[src/rtl/adder_serial_nbit_if.sv]
`default_nettype none
// ============================================================================
// Module      : adder_serial_nbit_if
// Description : Start/busy/done handshake and operand/result bus for the
//               digit-serial adder/subtractor.
// Revision    : 1.0
// ============================================================================
interface adder_serial_nbit_if #(
  parameter int WIDTH = 16
);
  logic             i_start;
  logic             i_sub;
  logic [WIDTH-1:0] i_a;
  logic [WIDTH-1:0] i_b;
  logic             i_cin;
  logic             o_busy;
  logic             o_done;
  logic [WIDTH-1:0] o_sum;
  logic             o_cout;
  logic             o_ovf;

  modport master (
    output i_start, i_sub, i_a, i_b, i_cin,
    input  o_busy, o_done, o_sum, o_cout, o_ovf
  );

  modport slave (
    input  i_start, i_sub, i_a, i_b, i_cin,
    output o_busy, o_done, o_sum, o_cout, o_ovf
  );
endinterface
`default_nettype wire

[src/rtl/adder_serial_nbit.sv]
`default_nettype none
// ============================================================================
// Module      : adder_serial_nbit
// Description : Multi-cycle N-bit adder/subtractor, DIGIT bits per clock with a
//               registered inter-digit carry; reports carry-out and overflow.
// Revision    : 1.0
// ============================================================================
module adder_serial_nbit #(
  parameter int WIDTH = 16,
  parameter int DIGIT = 4
) (
  input  logic               i_clk,
  input  logic               i_rst_n,
  adder_serial_nbit_if.slave bus
);
  localparam int NDIG = WIDTH / DIGIT;
  localparam int CW   = (NDIG > 1) ? $clog2(NDIG) : 1;
  localparam logic [CW-1:0] C_LAST = CW'(NDIG - 1);

  typedef enum logic [1:0] {
    S_IDLE = 2'd0,
    S_RUN  = 2'd1,
    S_DONE = 2'd2
  } state_t;

  state_t           r_state;
  state_t           w_state_next;
  logic [WIDTH-1:0] r_a;
  logic [WIDTH-1:0] r_b;
  logic [WIDTH-1:0] r_res;
  logic [WIDTH-1:0] r_sum;
  logic             r_carry;
  logic             r_cout;
  logic             r_ovf;
  logic [CW-1:0]    r_cnt;

  logic [DIGIT:0]   w_dsum;
  logic             w_cmsb;
  logic             w_last;
  logic [WIDTH-1:0] w_res_next;

  // Operands shift right each digit, so the active digit is always bits [DIGIT-1:0].
  always_comb begin
    w_dsum = {1'b0, r_a[DIGIT-1:0]} + {1'b0, r_b[DIGIT-1:0]} + {{DIGIT{1'b0}}, r_carry};
    w_cmsb = r_a[DIGIT-1] ^ r_b[DIGIT-1] ^ w_dsum[DIGIT-1];
    w_last = (r_cnt == C_LAST);
    w_res_next = r_res;
    for (int k = 0; k < NDIG; k++) begin
      if (r_cnt == CW'(k)) begin
        w_res_next[k*DIGIT +: DIGIT] = w_dsum[DIGIT-1:0];
      end
    end
  end

  always_ff @(posedge i_clk or negedge i_rst_n) begin
    if (!i_rst_n) begin
      r_state <= S_IDLE;
    end else begin
      r_state <= w_state_next;
    end
  end

  always_comb begin
    w_state_next = r_state;
    case (r_state)
      S_IDLE:  if (bus.i_start) w_state_next = S_RUN;
      S_RUN:   if (w_last) w_state_next = S_DONE;
      S_DONE:  w_state_next = S_IDLE;
      default: w_state_next = S_IDLE;
    endcase
  end

  always_ff @(posedge i_clk or negedge i_rst_n) begin
    if (!i_rst_n) begin
      r_a     <= '0;
      r_b     <= '0;
      r_res   <= '0;
      r_sum   <= '0;
      r_carry <= 1'b0;
      r_cout  <= 1'b0;
      r_ovf   <= 1'b0;
      r_cnt   <= '0;
    end else begin
      case (r_state)
        S_IDLE: begin
          if (bus.i_start) begin
            r_a     <= bus.i_a;
            r_b     <= bus.i_sub ? ~bus.i_b : bus.i_b;
            r_carry <= bus.i_sub | bus.i_cin;
            r_cnt   <= '0;
          end
        end
        S_RUN: begin
          r_a     <= r_a >> DIGIT;
          r_b     <= r_b >> DIGIT;
          r_carry <= w_dsum[DIGIT];
          r_res   <= w_res_next;
          r_cnt   <= r_cnt + CW'(1);
          // Visible results only change once the last digit is in.
          if (w_last) begin
            r_sum  <= w_res_next;
            r_cout <= w_dsum[DIGIT];
            r_ovf  <= w_cmsb ^ w_dsum[DIGIT];
          end
        end
        default: ;
      endcase
    end
  end

  assign bus.o_busy = (r_state != S_IDLE);
  assign bus.o_done = (r_state == S_DONE);
  assign bus.o_sum  = r_sum;
  assign bus.o_cout = r_cout;
  assign bus.o_ovf  = r_ovf;
endmodule
`default_nettype wire

[src/flat_wrapper.sv]
// flat-port wrapper written by rule: the top's interface ports become plain ports
module adder_serial_nbit_flat 
#(
  parameter int WIDTH = 16,
  parameter int DIGIT = 4
)
  (i_clk, i_rst_n, bus_i_start, bus_i_sub, bus_i_a, bus_i_b, bus_i_cin, bus_o_busy, bus_o_done, bus_o_sum, bus_o_cout, bus_o_ovf);
  adder_serial_nbit_if #(.WIDTH(WIDTH)) bus_i ();
  input  logic i_clk;
  input  logic i_rst_n;
  input wire logic [$bits(bus_i.i_start)-1:0] bus_i_start;
  input wire logic [$bits(bus_i.i_sub)-1:0] bus_i_sub;
  input wire logic [$bits(bus_i.i_a)-1:0] bus_i_a;
  input wire logic [$bits(bus_i.i_b)-1:0] bus_i_b;
  input wire logic [$bits(bus_i.i_cin)-1:0] bus_i_cin;
  output wire logic [$bits(bus_i.o_busy)-1:0] bus_o_busy;
  output wire logic [$bits(bus_i.o_done)-1:0] bus_o_done;
  output wire logic [$bits(bus_i.o_sum)-1:0] bus_o_sum;
  output wire logic [$bits(bus_i.o_cout)-1:0] bus_o_cout;
  output wire logic [$bits(bus_i.o_ovf)-1:0] bus_o_ovf;
  assign bus_i.i_start = bus_i_start;
  assign bus_i.i_sub = bus_i_sub;
  assign bus_i.i_a = bus_i_a;
  assign bus_i.i_b = bus_i_b;
  assign bus_i.i_cin = bus_i_cin;
  assign bus_o_busy = bus_i.o_busy;
  assign bus_o_done = bus_i.o_done;
  assign bus_o_sum = bus_i.o_sum;
  assign bus_o_cout = bus_i.o_cout;
  assign bus_o_ovf = bus_i.o_ovf;
  adder_serial_nbit #(.WIDTH(WIDTH), .DIGIT(DIGIT)) u_core (.i_clk(i_clk), .i_rst_n(i_rst_n), .bus(bus_i));
endmodule
[config.mk]
export PLATFORM = asap7
export DESIGN_NAME = adder_serial_nbit_flat
export DESIGN_NICKNAME = d
export VERILOG_FILES = /design/src/rtl/adder_serial_nbit_if.sv /design/src/rtl/adder_serial_nbit.sv /design/src/flat_wrapper.sv
export SDC_FILE = /design/constraint.sdc
export NUM_CORES = 1
export LEC_CHECK = 0
export BUFFER_PORTS_ARGS = -buffer_cell BUFx2_ASAP7_75t_R
export CAP_MARGIN = 20
export CORE_MARGIN = 3
export CORE_UTILIZATION = 58
export CORNER = BC
export DETAILED_ROUTE_END_ITERATION = 6
export HOLD_SLACK_MARGIN = 3.0
export PLACE_DENSITY = 0.88
export SLEW_MARGIN = 40
export SYNTH_ARGS = -nofsm -noshare
export SYNTH_HDL_FRONTEND = slang
export SYNTH_SLANG_ARGS = --single-unit
[constraint.sdc]
# times in ps, capacitances in fF
create_clock -name i_clk -period 230 [get_ports i_clk]
set_input_delay 23 -clock i_clk [delete_from_list [all_inputs] [get_ports i_clk]]
set_output_delay 23 -clock i_clk [all_outputs]
set_load 2 [all_outputs]
After elaboration in Yosys (flattened, before gate mapping)
Index checks and enable logic that the tools add are counted.
{ "word_totals": {"wordCells": 47, "output_inout_bits": 20, "reg_bits": 71} }
{ "op_classes": {"n_bitwise": 5, "n_mux": 16, "n_reduce_logical": 7, "add_sub_neg": 3, "n_eq_ne": 7} }
{ "op_table": {"columns": ["operator", "n"], "rows": [
  ["$pmux 16 s2", 2],
  ["$mux 16", 3],
  ["$mux 4", 4],
  ["$not 16->16", 1],
  ["$pmux 2 s2", 2],
  ["$eq 2x2->1 const B", 3],
  ["$mux 2", 3],
  ["$reduce_and 2->1", 3],
  ["$add 4x4->5", 1],
  ["$add 5x1->5", 1],
  ["$eq 2x1->1 const B", 2],
  ["$logic_not 2->1", 2],
  ["$reduce_bool 2->1", 2],
  ["$xor 1x1->1", 3],
  ["$add 2x1->2 const B", 1],
  ["$ne 2x1->1 const B", 1],
  ["$ne 2x2->1 const B", 1],
  ["$pmux 1 s2", 1],
  ["$mux 1", 1],
  ["$or 1x1->1", 1]
]} }

Depth between registers and ports, before layout
Gate-level depths: netlist of the first run.
{ "logic_depth": {"ltp_word": 4, "depth_mapped": 7, "depth_no_buf": 7} }

Least setup slack after synthesis of the first run
OpenSTA, ideal clock, no wires.
{ "synth_path": {"path_kind": "register to register", "startpoint": "register u_core.r_a[0]", "endpoint": "register u_core.r_ovf, in the netlist u_core.bus.o_ovf", "path_buffers": 0, "t_required_ps": 215.3, "t_arrival_ps": 183.0, "period_less_slack_ps": 197.7, "setup_time_ps": 14.7, "path_stages_with_launch": 7, "slack_ps": 32.3, "cell_sequence": "DFFASRHQNx1 > INVx1 > FAx1 > FAx1 > AO221x1 > AND3x1 > OA31x2"} }
{ "synth_via": {"elab_chain_len": 4} }
{ "synth_lines": {"columns": ["item", "line_no", "rtl"], "rows": [
  ["start, declared", "adder_serial_nbit.sv:28", "logic [WIDTH-1:0] r_a;"],
  ["start signal, assigned", "adder_serial_nbit.sv:87", "r_a <= bus.i_a;"],
  ["start signal, assigned", "adder_serial_nbit.sv:94", "r_a <= r_a >> DIGIT;"],
  ["$add 4x4->5 (*)", "adder_serial_nbit.sv:44", "w_dsum = {1'b0, r_a[DIGIT-1:0]} + {1'b0, r_b[DIGIT-1:0]} + {{DIGIT{1'b0}}, r_carry};"],
  ["$add 5x1->5 (*)", "adder_serial_nbit.sv:44", null],
  ["$xor 1x1->1", "adder_serial_nbit.sv:45", "w_cmsb = r_a[DIGIT-1] ^ r_b[DIGIT-1] ^ w_dsum[DIGIT-1];"],
  ["$xor 1x1->1 (*)", "adder_serial_nbit.sv:103", "r_ovf <= w_cmsb ^ w_dsum[DIGIT];"],
  ["end signal, assigned", "adder_serial_nbit.sv:103", null],
  ["end, declared", "adder_serial_nbit.sv:34", "logic r_ovf;"]
]} }
Mark *: on every way between the ends. The rest lies on a longest branch, timed or not.
A chain may end at the register's enable or synchronous reset.

Final worst setup path of the first run
{ "layout_path": {"startpoint": "register u_core.r_carry", "endpoint": "register u_core.r_ovf, in the netlist u_core.bus.o_ovf"} }
{ "layout_via": {"elab_chain_len": 3} }
{ "layout_lines": {"columns": ["item", "line_no", "rtl"], "rows": [
  ["start, declared", "adder_serial_nbit.sv:32", "logic r_carry;"],
  ["start signal, assigned", "adder_serial_nbit.sv:89", "r_carry <= bus.i_sub | bus.i_cin;"],
  ["start signal, assigned", "adder_serial_nbit.sv:96", "r_carry <= w_dsum[DIGIT];"],
  ["$add 5x1->5 (*)", "adder_serial_nbit.sv:44", null],
  ["$xor 1x1->1", "adder_serial_nbit.sv:45", null],
  ["$xor 1x1->1 (*)", "adder_serial_nbit.sv:103", null]
]} }
Marked as above.

==> flow_summary.yaml, run 1 <==
run_status:
  status: "complete, no violations"
synth:
  synth_top_area_share_pct: 49.7
  synth_seq_cells: 67
  avgSynthCellArea_um2: 0.159
  syn-cell-area_um2: 51.1
  syn_inst: 321
  ys_warn_count: 1
  ys_seq_area_share_pct: 49.7
  ys_types: 34
  yosys.area.top_type: "DFFASRHQNx1"
  synthTopCellsByArea: "DFFASRHQNx1, XNOR2x2, NAND2x1"
timing:
  setup_violations: 0
  clock.fmax_ghz: 4.72
  fin_crit_sh_pct: 92.1
  relSlewSlack_pct: 68.0
  finalHoldViolCount: 0
  tightest_slew_ps: 102
  setup_tns_ps: 0
  hold_ws_ps: 5.79
  timing.final.crit_period_ps: 212
  final.setup_skew_ps: 3.95
  rsz0062_at_grt: "no"
  slew_viol_final: 0
clocking:
  cts_tree: "built"
  cts_setup_buffers: 0
  cts_resized: 0
  hold_buffers: 24
  cts_inserted_buffers: 9
  numClockSinks: 67
  clk_path_buf_depth: 2
  insertion_delay_ps: 47
  cts_root_buffer: "BUFx2"
  clk_pin_slew_ps: 26
  htreeDepth: 3
min_path:
  whs_path_depth: 4
  min_path_type: "in2reg"
placed_design:
  dpl.hpwl_um: 768
  io_buffers: 56
  gp_congestion: 0.541
  place_area_um2: 58.6
route:
  finalWirelength_um: 1040
  drt_first_pass_iters: 2
  first_iter_violations: 83
  ant_nets: 0
  num_vias: 3453
  vias_per_cell: 6.44
  wl_per_cell_um: 1.94
  drc: 0
finish:
  n_fill_cell: 404
  syn_to_final_growth_pct: 21.3
  final_area_um2: 62.0
  drive_above_1_share_pct: 39.6
  layout_common_cells: "BUFx2, DFFASRHQNx1, TIEHIx1"
  fin_nets: 504
  n_antenna_cell: 0
  mostFrequentLayoutCell: "BUFx2"
  post-route-util_pct: 74.4
critical_path:
  crit_chain: "INVx1, FAx1, FAx1, AO221x1, AND3x1, OA31x2"
  reg2reg_depth: 6
  crit_path_frequent_cell: "FAx1"
  critPathTopFamily: "adder cells"
  crit_path_end_kind: "flip-flop"
  cp_max_fo: 3
  cp_num_buf_inv: 1
  critPathMaxStageDelay_ps: 48
  cp_slowest_cell: "DFFASRHQNx1"
  worstSetupPathType: "reg2reg"
  cp.depth: 6
  cp.required_ps: 263
  worstPathArrival_ps: 245
  cp-start-kind: "flip-flop"
floorplan:
  core-area_um2: 83.2
  die_h_um: 15.4
  num_rows: 33
  ios: 57
  start_util_pct: 61.4
  die_w_um: 15.4
  fp.dieArea_um2: 237
global_routing:
  grt_pass1_vias: 3381
  grt_max_degree: 60
  grt_usage_pct: 5.57
  grt_pass1_wl_um: 1690
  grt_remaining_overflow: 0
power_and_ir_drop:
  power_mw: 2.46
  ir_drop_mv: 13.0
  p_leak_nw: 28.5
  powerDensity_nw_per_um2: 39700
run:
  maxCapViolCount: 0
## metal layers
layer	up-vias	track usage [%]	part of all wire, %	routed length, µm
M3	245	10.9	50	520
M4	41	3.51	15	154
M7	-	0	0	0
M1	1287	-	-	-
M5	0	2.14	4.6	48
M6	0	0	0	0
M2	1880	10.8	31	318
## cell usage after synthesis, drive strengths merged
cell,instances
XOR2,2
XNOR2,18
OR4,4
MAJ,2
DFFASRHQN,67
OAI22,12
NOR2,2
AND4,1
FA,2
OA31,2
BUF,22
NAND2,31
AO221,1
AO22,9
AOI221,1
OR3,16
TIEHI,1
AND3,4
INV,48
OA211,12
OA21,26
AOI21,15
OAI21,5
OA22,9
AND2,6
AO21,3
## final cells by class
class,instances,area (µm²),area share [%]
Inverter,48,2.16,3.48
Clock buffer,13,1.37,2.21
Sequential cell,67,25.4,41.0
Tap cell,66,1.92,3.11
Multi-Input combinational cell,183,21.3,34.4
Timing Repair Buffer,89,6.66,10.8
Tie cell,67,2.93,4.73
Clock inverter,3,0.219,0.353
## cells by family after synthesis
| group | Yosys count | synth area share (%) |
|---|---|---|
| compound gates | 95 | 22.9 |
| xor+xnor | 20 | 6.28 |
| fa+ha+maj | 4 | 1.31 |
| buf+inv | 70 | 8.53 |
| flops | 67 | 49.7 |
| other cells | 1 | 0.0856 |
| simple gates | 64 | 11.2 |
## state kept, by name, summed over array words and instances (netlist names)
register / flops
u_core.r_res: 12
u_core.bus.o_ovf: 1
u_core.bus.o_cout: 1
u_core.r_cnt: 2
u_core.r_b: 16
u_core.r_a: 16
u_core.r_state: 2
u_core.r_carry: 1
u_core.bus.o_sum: 16
## power by group
part           switching [mW]  internal, mW
Combinational           0.640         0.618
Sequential              0.166         0.731
Clock                   0.159         0.142
Total                   0.966          1.49
## worst min-delay path: cells and delay by family
family	cells	cell delay, ps
xor gates and xnor gates	1	15
buffers and inverters	1	10
AOI/OAI and AO/OA	1	6
and+or+nand+nor	1	12
## final timing paths
check	from	endpoint	slack, ps
max	u_core.r_carry	u_core.bus.o_ovf	18
min	bus_i_b[13]	u_core.r_b[13]	6
max reg2reg	u_core.r_carry	u_core.bus.o_ovf	18
min reg2reg	u_core.r_b[15]	u_core.r_b[15]	39
max in group asynchronous	i_rst_n	u_core.r_b[14]	186
min in group asynchronous	i_rst_n	u_core.bus.o_sum[7]	7
## through the flow
stage / instances / setup slack (ps)
global placement: 495 / 28.3
finish: 536 / 18.2
detailed placement: 495 / 24.1
global route: 536 / 9.92
floorplan: 387 / 32.3
CTS: 535 / 18.2
Power figures use the tool's default switching activity.
==> run 2: changes to the inputs <==
--- a/config.mk
+++ b/config.mk
@@ -8,11 +8,11 @@
 export BUFFER_PORTS_ARGS = -buffer_cell BUFx2_ASAP7_75t_R
 export CAP_MARGIN = 20
 export CORE_MARGIN = 3
-export CORE_UTILIZATION = 58
+export CORE_UTILIZATION = 52
 export CORNER = BC
 export DETAILED_ROUTE_END_ITERATION = 6
 export HOLD_SLACK_MARGIN = 3.0
-export PLACE_DENSITY = 0.88
+export PLACE_DENSITY = 0.84
 export SLEW_MARGIN = 40
 export SYNTH_ARGS = -nofsm -noshare
 export SYNTH_HDL_FRONTEND = slang
==> constraint.sdc (replaced) <==
# times in ps, capacitances in fF
create_clock -name i_clk -period 180 [get_ports i_clk]
set_input_delay 18 -clock i_clk [delete_from_list [all_inputs] [get_ports i_clk]]
set_output_delay 18 -clock i_clk [all_outputs]
set_load 2 [all_outputs]
==> run 2 against run 1 <==
  * The run now ends with negative setup slack unresolved
  * Final cell count increased by 9.0%
  * Register-to-register slack lost 43 ps
  * Sequential power grew 27%
  * Utilization decreased by 3.2 points
  * Via count rose by 7.0%
  * Sequential share of layout area down 2.8 points
==> flow_summary.yaml, run 2 (same netlist as run 1, synthesis figures left out) <==
run_status:
  status: "finished, violations left"
  violations: "negative setup slack"
clocking:
  numClockSinks: 67
  htreeDepth: 3
  clk_path_buf_depth: 2
  cts_root_buffer: "BUFx2"
  cts_tree: "built"
  cts_inserted_buffers: 9
  clk_pin_slew_ps: 26
  insertion_delay_ps: 46
finish:
  layout_common_cells: "BUFx2, DFFASRHQNx1, TIEHIx1"
  n_antenna_cell: 0
  final_area_um2: 66.5
  syn_to_final_growth_pct: 30.2
  fin_nets: 548
  fin_cells: 584
  n_fill_cell: 426
  post-route-util_pct: 71.2
  drive_above_1_share_pct: 45.1
  seqCellArea_um2: 25.4
  mostFrequentLayoutCell: "BUFx2"
  multi_input_area_um2: 21.4
timing:
  finalHoldViolCount: 0
  slew_viol_final: 0
  fin_crit_sh_pct: 114
  rsz0062_at_grt: "yes"
  timing.final.crit_period_ps: 204
  tightest_slew_ps: 82.9
  setup_tns_ps: -231
  relSlewSlack_pct: 74.1
  worst_slack_ps: -24.4
  final.setup_skew_ps: 3.65
  clock.fmax_ghz: 4.89
  setup_violations: 16
route:
  vias_per_cell: 6.33
  finalWirelength_um: 1100
  drt_first_pass_iters: 4
  ant_nets: 0
  num_vias: 3696
  drc: 0
  first_iter_violations: 64
  wl_per_cell_um: 1.89
placed_design:
  place_area_um2: 59.9
  gp_congestion: 0.544
  dpl.cell_count: 509
  io_buffers: 56
  dpl.hpwl_um: 783
floorplan:
  num_rows: 35
  die_h_um: 15.9
  start_util_pct: 54.7
  ios: 57
  fp.dieArea_um2: 253
  core-area_um2: 93.4
  die_w_um: 15.9
critical_path:
  crit_path_end_kind: "flip-flop"
  cp-start-kind: "flip-flop"
  worstSetupPathType: "reg2reg"
  worstPathArrival_ps: 238
  cp.required_ps: 213
  cp_max_fo: 3
min_path:
  min_path_type: "in2reg"
global_routing:
  grt_remaining_overflow: 0
  grt_pass1_wl_um: 1710
  grt_usage_pct: 5.20
  grt_pass1_vias: 3382
  grt_max_degree: 47
power_and_ir_drop:
  powerDensity_nw_per_um2: 50700
  ir_drop_mv: 16.1
  p_leak_nw: 32.6
run:
  maxCapViolCount: 0
## run 2: critical path: stages, from the launching register on
cell	delay, ps
DFFASRHQNx1	47
INVx1	12
FAx1	22
FAx1	34
AO221x1	34
AND3x1	22
OA31x2	20
## run 2: per-stage QoR
stage	power (mW)	hold slack [ps]	setup slack, ps
after floorplan	2.56	1.10	-17.7
after global placement	2.82	31.7	-17.1
after detailed placement	2.85	31.8	-22.7
after CTS	3.33	3.01	-24.2
after global routing	3.49	3.65	-31.0
final	3.37	4.75	-24.4
## run 2: what timing repair did
item | 4_1_cts | 5_1_grt
resized for setup | 6 | 3
hold endpoints to repair | 94 | 10
endpoints found under the setup margin | 17 | 27
cloned | 2 | 2
setup buffers | 4 | 7
hold buffers | 34 | 10
pin swaps | 5 | 4
## run 2: routing by layer
metal  routed length (µm)  up-vias  track usage [%]  share of wire (%)
M4                    162       31             3.36                 15
M7                      0        -                0                  0
M2                    355     2050             10.2                 32
M3                    546      240             10.1                 50
M1                      -     1375                -                  -
M5                     38        0             1.78                3.4
M6                      0        0                0                  0
## run 2: worst paths after layout
kind / start / endpoint / slack (ps) / cells past startpoint
min reg2reg: u_core.r_b[13] / u_core.r_b[13] / 38 / 1
min: bus_i_cin / u_core.r_carry / 5 / 4
max in group asynchronous: i_rst_n / u_core.r_a[6] / 136 / 5
max reg2reg: u_core.r_carry / u_core.bus.o_ovf / -24 / 6
max: u_core.r_carry / u_core.bus.o_ovf / -24 / 6
min in group asynchronous: i_rst_n / u_core.bus.o_sum[0] / 14 / 5
## run 2: report_power, final
group	switching [mW]	internal (mW)	total, mW
combinational	0.879	0.956	1.83
sequential	0.204	0.935	1.14
clock	0.218	0.182	0.400
## run 2: area by class of cell
class / count / share of cell area, %
sequential: 67 / 38.2
multi-input combinational: 183 / 32.2
timing repair buffer: 132 / 16.3
tie: 67 / 4.40
inverter: 48 / 3.29
tap: 70 / 3.07
clock buffer: 12 / 1.95
clock inverter: 4 / 0.548
timing repair inverter: 1 / 0.0877
==> run 3: changes to the inputs <==
--- a/config.mk
+++ b/config.mk
@@ -5,7 +5,7 @@
 export SDC_FILE = /design/constraint.sdc
 export NUM_CORES = 1
 export LEC_CHECK = 0
-export BUFFER_PORTS_ARGS = -buffer_cell BUFx2_ASAP7_75t_R
+export BUFFER_PORTS_ARGS = -buffer_cell BUFx4_ASAP7_75t_R
 export CAP_MARGIN = 20
 export CORE_MARGIN = 3
 export CORE_UTILIZATION = 52
==> run 3 against run 2 <==
  * The run still ends with negative setup slack unresolved
  * Clock skew increased by 0.79 ps
  * Critical endpoint unchanged
  * Sequential cell count did not move
  * Total power shrank 0.23%
  * Largest power group unchanged
  * Highest routed layer unchanged
  * Register-to-register slack worse by 4 ps
==> flow_summary.yaml, run 3 (same netlist as run 1, synthesis figures left out) <==
power_and_ir_drop:
  ir_drop_mv: 17.5
  powerDensity_nw_per_um2: 51100
  p_leak_nw: 32.8
route:
  wl_per_cell_um: 1.91
  vias_per_cell: 6.32
  num_vias: 3513
  drc: 0
  first_iter_violations: 75
  drt_first_pass_iters: 4
  finalWirelength_um: 1060
  ant_nets: 0
timing:
  clock.fmax_ghz: 4.80
  relSlewSlack_pct: 51.3
  worst_slack_ps: -28.3
  setup_tns_ps: -267
  setup_violations: 25
  timing.final.crit_period_ps: 208
  finalHoldViolCount: 0
  slew_viol_final: 0
  tightest_slew_ps: 156
  final.setup_skew_ps: 4.44
  rsz0062_at_grt: "yes"
  fin_crit_sh_pct: 116
clocking:
  htreeDepth: 3
  numClockSinks: 67
  clk_pin_slew_ps: 25
  cts_tree: "built"
  cts_root_buffer: "BUFx2"
  insertion_delay_ps: 46
  cts_inserted_buffers: 9
  clk_path_buf_depth: 2
min_path:
  min_path_type: "in2reg"
  hold_start: "bus_i_b[13]"
floorplan:
  core-area_um2: 93.4
  num_rows: 35
  start_util_pct: 54.7
  fp.dieArea_um2: 253
  ios: 57
  die_h_um: 15.9
  die_w_um: 15.9
finish:
  syn_to_final_growth_pct: 28.8
  fin_nets: 521
  n_antenna_cell: 0
  drive_above_1_share_pct: 42.2
  layout_common_cells: "DFFASRHQNx1, TIEHIx1, BUFx4"
  post-route-util_pct: 70.5
critical_path:
  r2r-start: "u_core.r_b[0]"
  crit_start: "u_core.r_b[0]"
  worstPathArrival_ps: 241
  worstSetupPathType: "reg2reg"
  cp_max_fo: 3
  cp-start-kind: "flip-flop"
  crit_path_end_kind: "flip-flop"
  cp.required_ps: 212
global_routing:
  grt_max_degree: 68
  grt_remaining_overflow: 0
  grt_pass1_vias: 3270
  grt_pass1_wl_um: 1650
  grt_usage_pct: 5.06
run_status:
  status: "finished, violations left"
  violations: "negative setup slack"
run:
  maxCapViolCount: 0
placed_design:
  pre_cts_ws_ps: -24.7
  gp_congestion: 0.537
  io_buffers: 56
  dpl.hpwl_um: 767
## run 3: cell type report
type	count	area [µm²]
fillers	436	27.6
flip-flops and latches	67	25.4
multi-input cells	183	21.4
repair buffers	106	10.4
tie cells	67	2.93
inverters	48	2.19
well taps	70	2.04
clock buffers	14	1.39
clock inverters	1	0.0729
## run 3: path summary, 6_finish.rpt
check | depth (start not counted) | endpoint | slack [ps]
max | 6 | u_core.bus.o_ovf | -28
min | 4 | u_core.r_b[13] | 5
max reg2reg | 6 | u_core.bus.o_ovf | -28
min reg2reg | 1 | u_core.r_b[9] | 39
max in group asynchronous | 3 | u_core.r_b[1] | 122
min in group asynchronous | 3 | u_core.bus.o_sum[2] | 8
## run 3: critical path: stages, from the launching register on
cell	delay (ps)
DFFASRHQNx1	46
INVx2	11
FAx1	23
FAx1	35
AO221x1	37
AND3x1	21
OA31x2	20
## run 3: repair_timing
| item | in CTS | in global routing |
|---|---|---|
| hold buffers | 21 | 2 |
| setup endpoints to repair | 18 | 27 |
| setup buffers | 5 | 4 |
| cloned | 0 | 2 |
| gates resized for setup | 5 | 2 |
| endpoints found under the hold margin | 83 | 9 |
| pin swaps | 6 | 5 |
## run 3: metrics by stage
stage | hold WS [ps] | cells | instance area (µm²) | power [mW]
6_report | 4.87 | 556 | 65.8 | 3.37
5_1_grt | 3.40 | 556 | 65.8 | 3.48
4_1_cts | 4.04 | 548 | 65.1 | 3.34
3_5_place_dp | 37.7 | 507 | 61.4 | 2.91
3_3_place_gp | 37.5 | 507 | 61.4 | 2.88
2_1_floorplan | 1.10 | 387 | 54.0 | 2.56
## run 3: report_power, final
part           internal, mW  switching (mW)  leakage [nW]
clock                 0.170           0.192          1.06
combinational          1.00           0.860          23.9
sequential            0.935           0.208          7.79
total                  2.11            1.26          32.8
## run 3: metal layers
layer	part of all wire, %	up-vias	wire, µm	GRT usage [%]
M2	32	1935	337	9.67
M7	0	-	0	0
M6	0	0	0	0
M5	4.0	0	42	1.73
M1	-	1320	-	-
M3	48	227	513	9.87
M4	16	31	168	3.58
